[src/rtl/gb_apu_wave_ram.sv]
// Game Boy APU channel-3 wave RAM: 16 bytes shared between the CPU
// (0xFF30..0xFF3F) and the wave channel's sample fetcher.
// While the channel plays, the CPU only reaches the byte the channel last
// fetched, and only for a short window after that fetch. Outside the window,
// writes are dropped and reads return 0xFF.
module gb_apu_wave_ram #(
   parameter int DATA_W = 8,
   parameter int ADDR_W = 4
) (
   input  logic              clk,
   input  logic              reset,
   input  logic [ADDR_W-1:0] cpu_addr,
   input  logic              cpu_wr,
   input  logic              cpu_rd,
   input  logic [DATA_W-1:0] cpu_wdata,
   output logic [DATA_W-1:0] cpu_rdata,
   input  logic              ch_on,
   input  logic [ADDR_W-1:0] ch_addr,
   input  logic              ch_fetch,
   output logic [DATA_W-1:0] wave_data,
   output logic              window
);

   localparam int DEPTH = 1 << ADDR_W;
   localparam logic [DATA_W-1:0] LOCKED_RD = {DATA_W{1'b1}};
   localparam logic [1:0] WIN_LOAD = 2'd2;

   // Window counter steps down and sticks at zero.
   function automatic logic [1:0] sat_dec(input logic [1:0] v);
      return (v == 2'd0) ? 2'd0 : v - 2'd1;
   endfunction

   logic [DATA_W-1:0] mem [DEPTH];
   logic [1:0]        win_cnt_p1;
   logic [ADDR_W-1:0] last_addr_p1;

   logic              win_open;
   logic              cpu_ok;
   logic [ADDR_W-1:0] acc_addr;
   logic              wr_en;

   // Access arbitration uses only pre-edge state, so a fetch in the same
   // cycle never changes what the CPU is allowed to touch this cycle.
   always_comb begin
      win_open = (win_cnt_p1 != 2'd0);
      window   = win_open & ch_on;
      cpu_ok   = ~ch_on | win_open;
      acc_addr = ch_on ? last_addr_p1 : cpu_addr;
      wr_en    = cpu_wr & cpu_ok;
   end

   // Storage: CPU writes land on the arbitrated byte.
   always_ff @(posedge clk) begin
      if (reset) begin
         for (int i = 0; i < DEPTH; i++) begin
            mem[i] <= '0;
         end
      end else if (wr_en) begin
         mem[acc_addr] <= cpu_wdata;
      end
   end

   // CPU read port: registered, holds when idle, 0xFF when locked out.
   always_ff @(posedge clk) begin
      if (reset) begin
         cpu_rdata <= LOCKED_RD;
      end else if (cpu_rd) begin
         cpu_rdata <= cpu_ok ? mem[acc_addr] : LOCKED_RD;
      end
   end

   // Channel fetch port: captures the byte as it was before this edge.
   always_ff @(posedge clk) begin
      if (reset) begin
         wave_data <= '0;
      end else if (ch_fetch) begin
         wave_data <= mem[ch_addr];
      end
   end

   // Fetch bookkeeping: remember the fetched byte and open the window.
   always_ff @(posedge clk) begin
      if (reset) begin
         win_cnt_p1   <= 2'd0;
         last_addr_p1 <= '0;
      end else if (ch_fetch) begin
         win_cnt_p1   <= WIN_LOAD;
         last_addr_p1 <= ch_addr;
      end else begin
         win_cnt_p1   <= sat_dec(win_cnt_p1);
      end
   end

endmodule

[config.mk]
export PLATFORM = asap7
export DESIGN_NAME = gb_apu_wave_ram
export DESIGN_NICKNAME = d
export VERILOG_FILES = /design/src/rtl/gb_apu_wave_ram.sv
export SDC_FILE = /design/constraint.sdc
export NUM_CORES = 1
export LEC_CHECK = 0
export ABC_AREA = 1
export BUFFER_PORTS_ARGS = -buffer_cell BUFx2_ASAP7_75t_R
export CORE_UTILIZATION = 25
export CORNER = TC
export DETAILED_ROUTE_END_ITERATION = 6
export SYNTH_ARGS = -nofsm -noshare
export SYNTH_HDL_FRONTEND = slang
export SYNTH_SLANG_ARGS = --single-unit
[constraint.sdc]
# times in ps, capacitances in fF
create_clock -name clk -period 290 [get_ports clk]
set_clock_uncertainty 20 [all_clocks]
set_input_delay 29 -clock clk [delete_from_list [all_inputs] [get_ports clk]]
set_output_delay 29 -clock clk [all_outputs]
set_load 10 [all_outputs]
== After elaboration in Yosys (flattened, before gate mapping) ==
Memories as Yosys holds them, arrays and structs flattened. A register that Yosys moved wholly into a read port is not among the register bits.
Index checks and enable logic that the tools add are counted.
Cells by class
  $add $sub $neg: 1
  mux-type cells: 12
  bitwise logic cells: 4
  reduce and logical (&&, ||, !) cells: 4
Operators with widths (count)
  $mux W8: 2
  $mux W4: 2
  $reduce_or A8 Y1: 1
  $mux W1: 6
  $mux W2: 2
  $reduce_or A3 Y1: 1
  $and A1 B1 Y1: 2
  $logic_not A2 Y1: 1
  $reduce_bool A2 Y1: 1
  $sub A2 B1 Y2 const B: 1
  $not A1 Y1: 1
  $or A1 B1 Y1: 1
Storage, ports and cells
  bits in registers: 14
  bits in writable memories: 128
  input bits: 22
  memories: 1
Memory list
  mem: words 16, bits a word 8, rd ports 2, clocked after Yosys merged registers in 1, wr ports 16, RTL line 33  | logic [DATA_W-1:0] mem [DEPTH];

== Depth between registers and ports, before layout ==
Gate-level depths: netlist of run 1.
  word-level depth: 8
  depth in mapped cells: 10
  depth with buffers taken out: 9

== Least setup slack after synthesis of run 1 ==
OpenSTA, ideal clock, no wires.
  path type: flip-flop to flip-flop
  start point: register last_addr_p1[1]
  end point: memory mem[11][0]
  setup time: 19.6 ps
  arrival time: 245.9 ps
  path slack: 4.4 ps
  stages on the path, launching flop included: 10
  buffers on the path: 1
  clock period less this slack: 285.6 ps
  cell sequence: DFFHQNx1 -> NAND2x1 -> OAI21x1 -> BUFx4f -> INVx4 -> NAND2x1 -> NOR2x2 -> NAND2x2 -> NAND2x2 -> OAI22x1
RTL lines
  from (decl): RTL line 35  | logic [ADDR_W-1:0] last_addr_p1;
  from (signal assigned): RTL line 88  | last_addr_p1 <= ch_addr;
  to (decl): RTL line 33

== Worst setup path in the final report of run 1 ==
  start point: register last_addr_p1[0]
  end point: register cpu_rdata[6]
On the way
  cells in the longest elaborated chain, start to end: 3
RTL lines
  $mux W4: RTL line 48  | acc_addr = ch_on ? last_addr_p1 : cpu_addr;
  $mem_v2 Z16 W8
  $mux W8: RTL line 68  | cpu_rdata <= cpu_ok ? mem[acc_addr] : LOCKED_RD;
  to (signal assigned): RTL line 68
  to (decl): RTL line 16  | output logic [DATA_W-1:0] cpu_rdata,
Every way passes these cells.
A chain may end at the register's enable or synchronous reset.

==> results.ini, run 1 <==
[synth]
synth_area_um2=132
yosysSeqAreaShare_pct=33.3
ys_ff_latch=150
avgSynthCellArea_um2=0.126
synth.net_count=1062
synth_cells=1040
ys.warnings.count=1
synth.distinct_cells=26

[sta]
fmax_mhz=3310
fin_crit_sh_pct=104
min_period_ps=302
setup_ws_ps=-12.4
maxSlewHeadroom_pct=68.0
finalHoldViolCount=0
tightest_slew_ps=102
finalMaxSlewViolations=0
rsz0062_at_grt=true
setup_viol=64

[worst_setup_path]
startpoint_type=register
arrival_ps=347
crit_path_max_incr_delay_ps=65
required_ps=335
worst-path-max-fanout=46
cp_cell_sequence=NOR2x2 > BUFx3 > BUFx24 > OAI21x1 > AOI21x1 > OAI21x1 > NAND3x1 > OAI21x1 > NAND2x1
cp_common_cell=OAI21x1
cp-end-kind=register
criticalPathCategory=register to register
cp_num_buf_inv=2
cp_slowest_cell=DFFHQNx1
path_delay_family=compound AO/OA/AOI/OAI gates

[status]
status=finished with violations
violations=setup timing

[global_route]
grt_pass1_wl_um=5500
grt_pass1_vias=9092
grt_util_m3_pct=14.5
use_m4_pct=1.99
overflow=0
grtUsagem2_pct=17.6
grt_usage_pct=7.24
grt_busiest_layer=M2
grt_max_degree=47

[route]
detail_route.iter0.violations=130
postRouteAntennaNets=0
num_vias=10200
remaining_drc_errors=0
wl_um=3670
vias_per_cell=7.70
dr.pass1.iters=4
wire_per_inst_um=2.77

[pwr]
p_leak_nw=145
ir_worst_vdd_uv=5170
fin_total_pwr_w=0.00188
power_density_nw_per_um2=12000

[floorplanning]
die-area_um2=622
core_area_um2=519
initial_core_util_pct=25.3
die_w_um=24.9
fp-row-count=84
io_pins=39
die_y_um=24.9

[cells_and_area]
area_growth_pct=18.9
final_layout_size_suffix_gt1_share_pct=23.0
final_util_pct=30.1
fin_nets=1166
antenna_cells=0
final_area_um2=156
fillers=2248

[clock_tree]
clk_latency_ps=84
cts_tree=built
numCtsBuffers=17
htree_levels=4
clk_pin_slew_ps=14
root_buffer=BUFx8
cts.sinks=150
clockBufferDepth=2

[placement]
dp_hpwl_um=2630
place_area_um2=145
port_buffers=38
globalplace.congestion=0.582
pre_cts_ws_ps=-16.7

[hold_path]
hold_class=input port to register

[flow_run]
max_cap_violations=0

[tightest hold or removal path, stage by stage]
cell     delay (ps)
BUFx2            13
BUFx2            25
AO21x1           19
AO21x1           21
AOI21x1          10
[worst paths after layout]
| check | end | slack, ps | cells after the start | startpoint |
|---|---|---|---|---|
| max | cpu_rdata[6]$_SDFFE_PP1P_ | -12 | 9 | last_addr_p1[0]$_SDFFE_PP0P_ |
| min | wave_data[6]$_SDFFE_PP0P_ | 6 | 5 | ch_addr[3] |
| min reg2reg | mem[4][3]$_SDFFCE_PN0P_ | 31 | 1 | mem[4][3]$_SDFFCE_PN0P_ |
| max reg2reg | cpu_rdata[6]$_SDFFE_PP1P_ | -12 | 9 | last_addr_p1[0]$_SDFFE_PP0P_ |
[timing repair]
item | CTS | global route
hold buffers | 22 | 0
pin swaps | 16 | 21
setup endpoints to repair | 110 | 136
setup buffers | 4 | 2
resized for setup | 4 | 1
hold endpoints to repair | 76 | 0
[cell usage after synthesis, drive strengths merged]
master / instances / area [um2]
NOR2: 27 / 2.65
OA211: 1 / 0.117
INV: 153 / 6.78
DFFHQN: 150 / 43.7
AOI21: 82 / 9.56
BUF: 75 / 5.98
OAI22: 134 / 19.5
AND2: 9 / 0.787
AO21: 157 / 13.7
OA21: 17 / 1.74
NAND2: 70 / 7.99
OR3: 19 / 1.68
AND3: 5 / 0.437
NAND3: 8 / 1.28
AND4: 1 / 0.102
OAI21: 132 / 15.4
[state kept, by name (all words and copies together) (netlist names)]
| register | flops |
|---|---|
| cpu_rdata | 8 |
| last_addr_p1 | 4 |
| mem | 128 |
| wave_data | 8 |
| win_cnt_p1 | 2 |
[kinds of logic (layout without fill, tap and decap cells)]
group | count (synthesis) | count (layout) | share of synthesized area (%)
flops | 150 | 150 | 33.3
simple gates | 139 | 139 | 11.4
compound gates | 523 | 523 | 45.7
buf+inv | 228 | 345 | 9.70
[power breakdown]
part / internal, W / switching, W / total (W)
sequential: 0.000635 / 0.0000121 / 0.000647
clock: 0.000643 / 0.000293 / 0.000936
combinational: 0.000103 / 0.000192 / 0.000295
[area by class of cell]
type                            instances  area, um2  area share (%)
Sequential cell                       150       43.7            28.0
Tap cell                              168       4.90            3.13
Clock inverter                          4      0.321           0.205
Multi-Input combinational cell        662       75.2            48.1
Timing Repair Buffer                  160       16.7            10.7
Inverter                              153       6.81            4.35
Clock buffer                           28       8.60            5.50
[layer usage]
metal  share of wire, %  wire length [um]
M7                    0                 0
M6                    0                 0
M5                 0.90                33
M4                  8.9               326
M3                   49              1810
M2                   41              1500
[through the flow]
stage	hold slack (ps)	setup TNS (ps)	std cells
finish	6.35	-207	1325
global route	4.54	-1235	1325
CTS	3.72	-156	1323
detailed placement	31.0	-1216	1265
global placement	30.4	-1157	1265
floorplan	18.2	0	1040
[cell usage in the layout, fill, tap and decap left out, drive strengths merged]
cell type,instances
NAND2,70
NAND3,8
INV,157
AND3,5
OAI21,132
AND4,1
OA211,1
AOI21,82
OA21,17
DFFHQN,150
BUF,188
OAI22,134
NOR2,27
AND2,9
OR3,19
AO21,157
No activity file was read; power rests on OpenSTA's default activity.
==> run 2: changes to the inputs <==
--- a/config.mk
+++ b/config.mk
@@ -7,9 +7,11 @@
 export LEC_CHECK = 0
 export ABC_AREA = 1
 export BUFFER_PORTS_ARGS = -buffer_cell BUFx2_ASAP7_75t_R
-export CORE_UTILIZATION = 25
+export CORE_UTILIZATION = 55
 export CORNER = TC
+export CTS_CLUSTER_DIAMETER = 8
 export DETAILED_ROUTE_END_ITERATION = 6
+export PLACE_DENSITY = 0.77
 export SYNTH_ARGS = -nofsm -noshare
 export SYNTH_HDL_FRONTEND = slang
 export SYNTH_SLANG_ARGS = --single-unit
==> run 2 against run 1 <==
  * The run still ends with setup timing unresolved
  * Sequential share of layout area up 1.2 points
  * Register-to-register slack better by 7 ps
  * Setup slack better by 6.7 ps
  * Largest cell class unchanged
  * Largest power group unchanged
==> results.ini, run 2 (synthesis results as in run 1) <==
[floorplanning]
die-area_um2=305
core_area_um2=233
initial_core_util_pct=56.5
fp-row-count=56
io_pins=39
die_w_um=17.5
die_y_um=17.5

[global_route]
grt_max_degree=72
grt_pass1_vias=8951
grt_pass1_wl_um=4980
grt_usage_pct=13.1
overflow=0

[sta]
fin_crit_sh_pct=102
setup_viol=48
fmax_mhz=3380
setup_tns_ps=-85.4
finalHoldViolCount=0
finalMaxSlewViolations=0
min_period_ps=296
tightest_slew_ps=216
maxSlewHeadroom_pct=32.4
setup_ws_ps=-5.77
rsz0062_at_grt=true

[route]
vias_per_cell=8.04
num_vias=10100
detail_route.iter0.violations=256
dr.pass1.iters=4
remaining_drc_errors=0
wl_um=3260
postRouteAntennaNets=0
wire_per_inst_um=2.60

[placement]
globalplace.congestion=0.637
place_area_um2=142
port_buffers=38
dp_hpwl_um=2350

[cells_and_area]
largest_register_ff_count=128
final_layout_size_suffix_gt1_share_pct=21.9
fin_nets=1153
reg.largest.list=mem (128), cpu_rdata (8), wave_data (8)
antenna_cells=0
final_area_um2=150
fillers=1189
final_common_cell=AO21x1
layout_common_cells=AO21x1 (157), DFFHQNx1 (150), INVx1 (148), OAI22x1 (134), OAI21x1 (132)
area_growth_pct=14.1
regMostFlops=mem

[worst_setup_path]
crit_path_max_incr_delay_ps=62
reg2regPathDepth=8
worst-path-max-fanout=8
cp_slowest_cell=DFFHQNx1
criticalPathCategory=register to register
required_ps=334
worstReg2RegStart=last_addr_p1[0]$_SDFFE_PP0P_
r2r-end=mem[9][1]$_SDFFCE_PN0P_
cp-end-kind=register
reg2reg_setup_slack_ps=-6
cp_cell_sequence=NOR2x1 > NOR2x2 > INVx3 > NAND2x2 > NOR2x2 > NAND2x2 > NAND2x2 > OAI22x1
path_delay_family=simple AND/OR/NAND/NOR gates
arrival_ps=340
cp_common_cell=NAND2x2
startpoint_type=register
cp_num_buf_inv=1

[clock_tree]
cts_tree=built
clockBufferDepth=2
clk_latency_ps=86
cts.sinks=150
clk_pin_slew_ps=16
numCtsBuffers=17
root_buffer=BUFx4
htree_levels=4

[hold_path]
min_from=ch_addr[2]
hold_path_end=wave_data[7]$_SDFFE_PP0P_
hold_class=input port to register
whs_path_depth=5

[flow_run]
max_cap_violations=0

[status]
violations=setup timing
status=finished with violations

[pwr]
p_leak_nw=136
power_density_nw_per_um2=10500
ir_worst_vdd_uv=4280

==> run 2: cell count changes in the layout (fill, tap and decap cells not counted), sizes merged <==
| cell | change |
|---|---|
| BUF | -18 |
| INV | +3 |
==> run 2: cell type report <==
type | instances | area [um2] | area share, %
multi-input combinational | 662 | 75.2 | 50.1
timing repair buffer | 147 | 15.1 | 10.1
clock inverter | 7 | 0.612 | 0.408
clock buffer | 23 | 5.31 | 3.54
inverter | 153 | 6.81 | 4.54
sequential | 150 | 43.7 | 29.2
tap | 112 | 3.27 | 2.18
==> run 2: worst reg2reg max path, stage delays in order, from the launching register on <==
cell	delay (ps)
DFFHQNx1	62
NOR2x1	28
NOR2x2	29
INVx3	17
NAND2x2	17
NOR2x2	25
NAND2x2	30
NAND2x2	27
OAI22x1	18
==> run 2: what timing repair did <==
| action | in CTS | in global routing |
|---|---|---|
| gates resized for setup | 3 | 5 |
| hold endpoints to repair | 134 | 0 |
| cloned | 0 | 0 |
| setup buffers | 2 | 2 |
| pin swaps | 13 | 11 |
| hold buffers | 24 | 0 |
| setup endpoints to repair | 64 | 136 |
==> run 2: power by group <==
group / internal (W) / switching [W] / total [W]
logic: 0.0000964 / 0.000187 / 0.000283
registers: 0.000632 / 0.0000117 / 0.000644
clock network: 0.000400 / 0.000252 / 0.000651
==> run 2: per-stage QoR <==
step	utilization (%)	total power, W	hold slack, ps	worst slack, ps	std cells
final	64.5	0.00158	3.92	-5.77	1254
after detailed placement	60.9	0.000936	31.3	-14.5	1198
after floorplan	-	0.000877	18.2	4.42	1040
after global placement	60.9	0.000935	30.5	-12.6	1198
after global routing	64.5	0.00161	2.35	-12.5	1254
after CTS	64.4	0.00158	0.924	-1.97	1254
==> run 2: worst max path at each step <==
stage	start	endpoint	cells after the start
5_1_grt	last_addr_p1[1]$_SDFFE_PP0P_	mem[0][1]$_SDFFCE_PN0P_	8
2_1_floorplan	last_addr_p1[1]$_SDFFE_PP0P_	mem[11][0]$_SDFFCE_PN0P_	9
3_5_place_dp	ch_on	mem[14][3]$_SDFFCE_PN0P_	8
6_report	last_addr_p1[0]$_SDFFE_PP0P_	mem[9][1]$_SDFFCE_PN0P_	8
3_3_place_gp	ch_on	mem[14][7]$_SDFFCE_PN0P_	8
4_1_cts	last_addr_p1[0]$_SDFFE_PP0P_	mem[9][1]$_SDFFCE_PN0P_	8
==> run 2: routing by layer <==
layer  GRT usage (%)  routed length [um]
M2              32.1                1190
M5              2.17                  49
M7                 0                   0
M4              3.58                 423
M6                 0                   0
M3              25.9                1590
==> run 3: changes to the inputs <==
--- a/config.mk
+++ b/config.mk
@@ -11,7 +11,7 @@
 export CORNER = TC
 export CTS_CLUSTER_DIAMETER = 8
 export DETAILED_ROUTE_END_ITERATION = 6
-export PLACE_DENSITY = 0.77
+export PLACE_DENSITY_LB_ADDON = 0.25
 export SYNTH_ARGS = -nofsm -noshare
 export SYNTH_HDL_FRONTEND = slang
 export SYNTH_SLANG_ARGS = --single-unit
==> constraint.sdc (replaced) <==
# times in ps, capacitances in fF
create_clock -name clk -period 290 [get_ports clk]
set_clock_uncertainty 20 [all_clocks]
set_input_delay 29 -clock clk [delete_from_list [all_inputs] [get_ports clk]]
set_output_delay 29 -clock clk [all_outputs]
set_load 1 [all_outputs]
==> run 3 against run 2 <==
  * The run ends with hold timing, setup timing unresolved
  * Die area did not move
  * Via count rose by 1.3%
  * Final cell count rose by 0.16%
  * Routed wire length rose by 2.0%
  * Core utilization rose by 0.31 points
  * Clock power rose by 5.5%
  * Fmax rose by 0.62%
  * Critical endpoint is now mem[5][0]$_SDFFCE_PN0P_
  * Largest power group unchanged
==> results.ini, run 3 (synthesis results as in run 1) <==
[global_route]
grt_usage_pct=13.3
grt_pass1_wl_um=5030
overflow=0
grt_pass1_vias=8916
grt_max_degree=41

[flow_run]
max_cap_violations=0

[pwr]
seqPwrFrac_pct=40.2
combinationalPowerShare_pct=16.9
fin_total_pwr_w=0.00160
ir_worst_vdd_uv=4370
power_density_nw_per_um2=10600
swShare_pct=27.5
p_sw_w=0.000440
p_leak_nw=137
p_int_w=0.00116
pwr-share-clk_pct=42.9

[route]
num_vias=10200
remaining_drc_errors=0
postRouteAntennaNets=0
wl_um=3320
detail_route.iter0.violations=244
wire_per_inst_um=2.64
dr.pass1.iters=4
vias_per_cell=8.13

[placement]
pre_cts_ws_ps=-14.2
globalplace.congestion=0.618
port_buffers=38
place_area_um2=142
dp_hpwl_um=2390

[cells_and_area]
layout_common_cells=AO21x1 (157), DFFHQNx1 (150), INVx1 (148), OAI22x1 (134), OAI21x1 (132)
fillers=1207
fin_nets=1154
final_common_cell=AO21x1
final_layout_size_suffix_gt1_share_pct=22.1
largest_register_ff_count=128
final_area_um2=151
regMostFlops=mem
reg.largest.list=mem (128), cpu_rdata (8), wave_data (8)
antenna_cells=0
area_growth_pct=14.6

[worst_setup_path]
criticalPathCategory=register to register
required_ps=336
cp-end-kind=register
arrival_ps=340
startpoint_type=register
worst-path-max-fanout=8

[clock_tree]
clk_latency_ps=94
htree_levels=4
root_buffer=BUFx4
numCtsBuffers=17
clockBufferDepth=2
cts.sinks=150
clk_pin_slew_ps=18
cts_tree=built

[floorplanning]
fp-row-count=56
die-area_um2=305
io_pins=39
core_area_um2=233
die_w_um=17.5
die_y_um=17.5
initial_core_util_pct=56.5

[status]
status=finished with violations
violations=hold timing, setup timing

[sta]
maxSlewHeadroom_pct=29.6
fin_crit_sh_pct=101
tightest_slew_ps=225
min_period_ps=294
setup_viol=37
whs_ps=-2.80
finalMaxSlewViolations=0
finalHoldViolCount=1
fmax_mhz=3400
setup_ws_ps=-3.94
rsz0062_at_grt=true

[hold_path]
hold_class=input port to register

-- run 3: per-layer routing --
metal,up-vias,share of wire (%),wire [um],global-route usage [%]
M4,55,12,403,2.88
M6,0,0,0,0
M7,-,0,0,0
M2,5620,38,1270,33.9
M1,3778,-,-,-
M5,0,1.5,49,2.14
M3,759,48,1600,25.9
-- run 3: final timing paths --
check | startpoint | end | slack, ps | cells past startpoint
setup / recovery | last_addr_p1[1]$_SDFFE_PP0P_ | mem[5][0]$_SDFFCE_PN0P_ | -4 | 8
hold / removal | ch_addr[2] | wave_data[3]$_SDFFE_PP0P_ | -3 | 5
setup reg to reg | last_addr_p1[1]$_SDFFE_PP0P_ | mem[5][0]$_SDFFCE_PN0P_ | -4 | 8
hold reg to reg | mem[5][4]$_SDFFCE_PN0P_ | mem[5][4]$_SDFFCE_PN0P_ | 31 | 1
-- run 3: repair_timing --
| action | 4_1_cts | 5_1_grt |
|---|---|---|
| pin swaps | 7 | 24 |
| setup buffers | 3 | 3 |
| endpoints found under the hold margin | 101 | 0 |
| hold buffers | 20 | 0 |
| gates resized for setup | 2 | 11 |
| gates cloned | 0 | 0 |
| setup endpoints to repair | 67 | 133 |
-- run 3: critical path: stages, from the launching register on --
cell,delay [ps]
DFFHQNx1,56
NAND2x1,19
OAI21x1,26
BUFx3,34
NAND2x2,16
NOR2x2,28
NAND2x2,29
NAND2x2,26
OAI22x1,18
-- run 3: per-stage QoR --
step	hold WS (ps)	setup TNS [ps]	util, %	instances
floorplan	18.2	0	-	1040
global placement	30.7	-675	60.9	1199
detailed placement	31.1	-768	60.9	1199
CTS	3.66	-47.4	64.4	1253
global route	1.17	-796	64.8	1256
finish	-2.80	-60.8	64.8	1256
-- run 3: power by group through the flow --
| stage | logic, W | registers, W | clock network [W] |
|---|---|---|---|
| 2_1_floorplan | 0.000196 | 0.000662 | 0 |
| 3_3_place_gp | 0.000254 | 0.000664 | 0 |
| 3_5_place_dp | 0.000255 | 0.000665 | 0 |
| 4_1_cts | 0.000263 | 0.000645 | 0.000686 |
| 5_1_grt | 0.000279 | 0.000644 | 0.000705 |
| 6_report | 0.000271 | 0.000644 | 0.000687 |
-- run 3: final cells by class --
class / count / area (um2) / area share [%]
flip-flops and latches: 150 / 43.7 / 29.0
clock inverters: 5 / 0.481 / 0.319
repair buffers: 148 / 15.4 / 10.2
clock buffers: 26 / 5.79 / 3.84
inverters: 153 / 6.84 / 4.54
multi-input cells: 662 / 75.2 / 49.9
well taps: 112 / 3.27 / 2.17
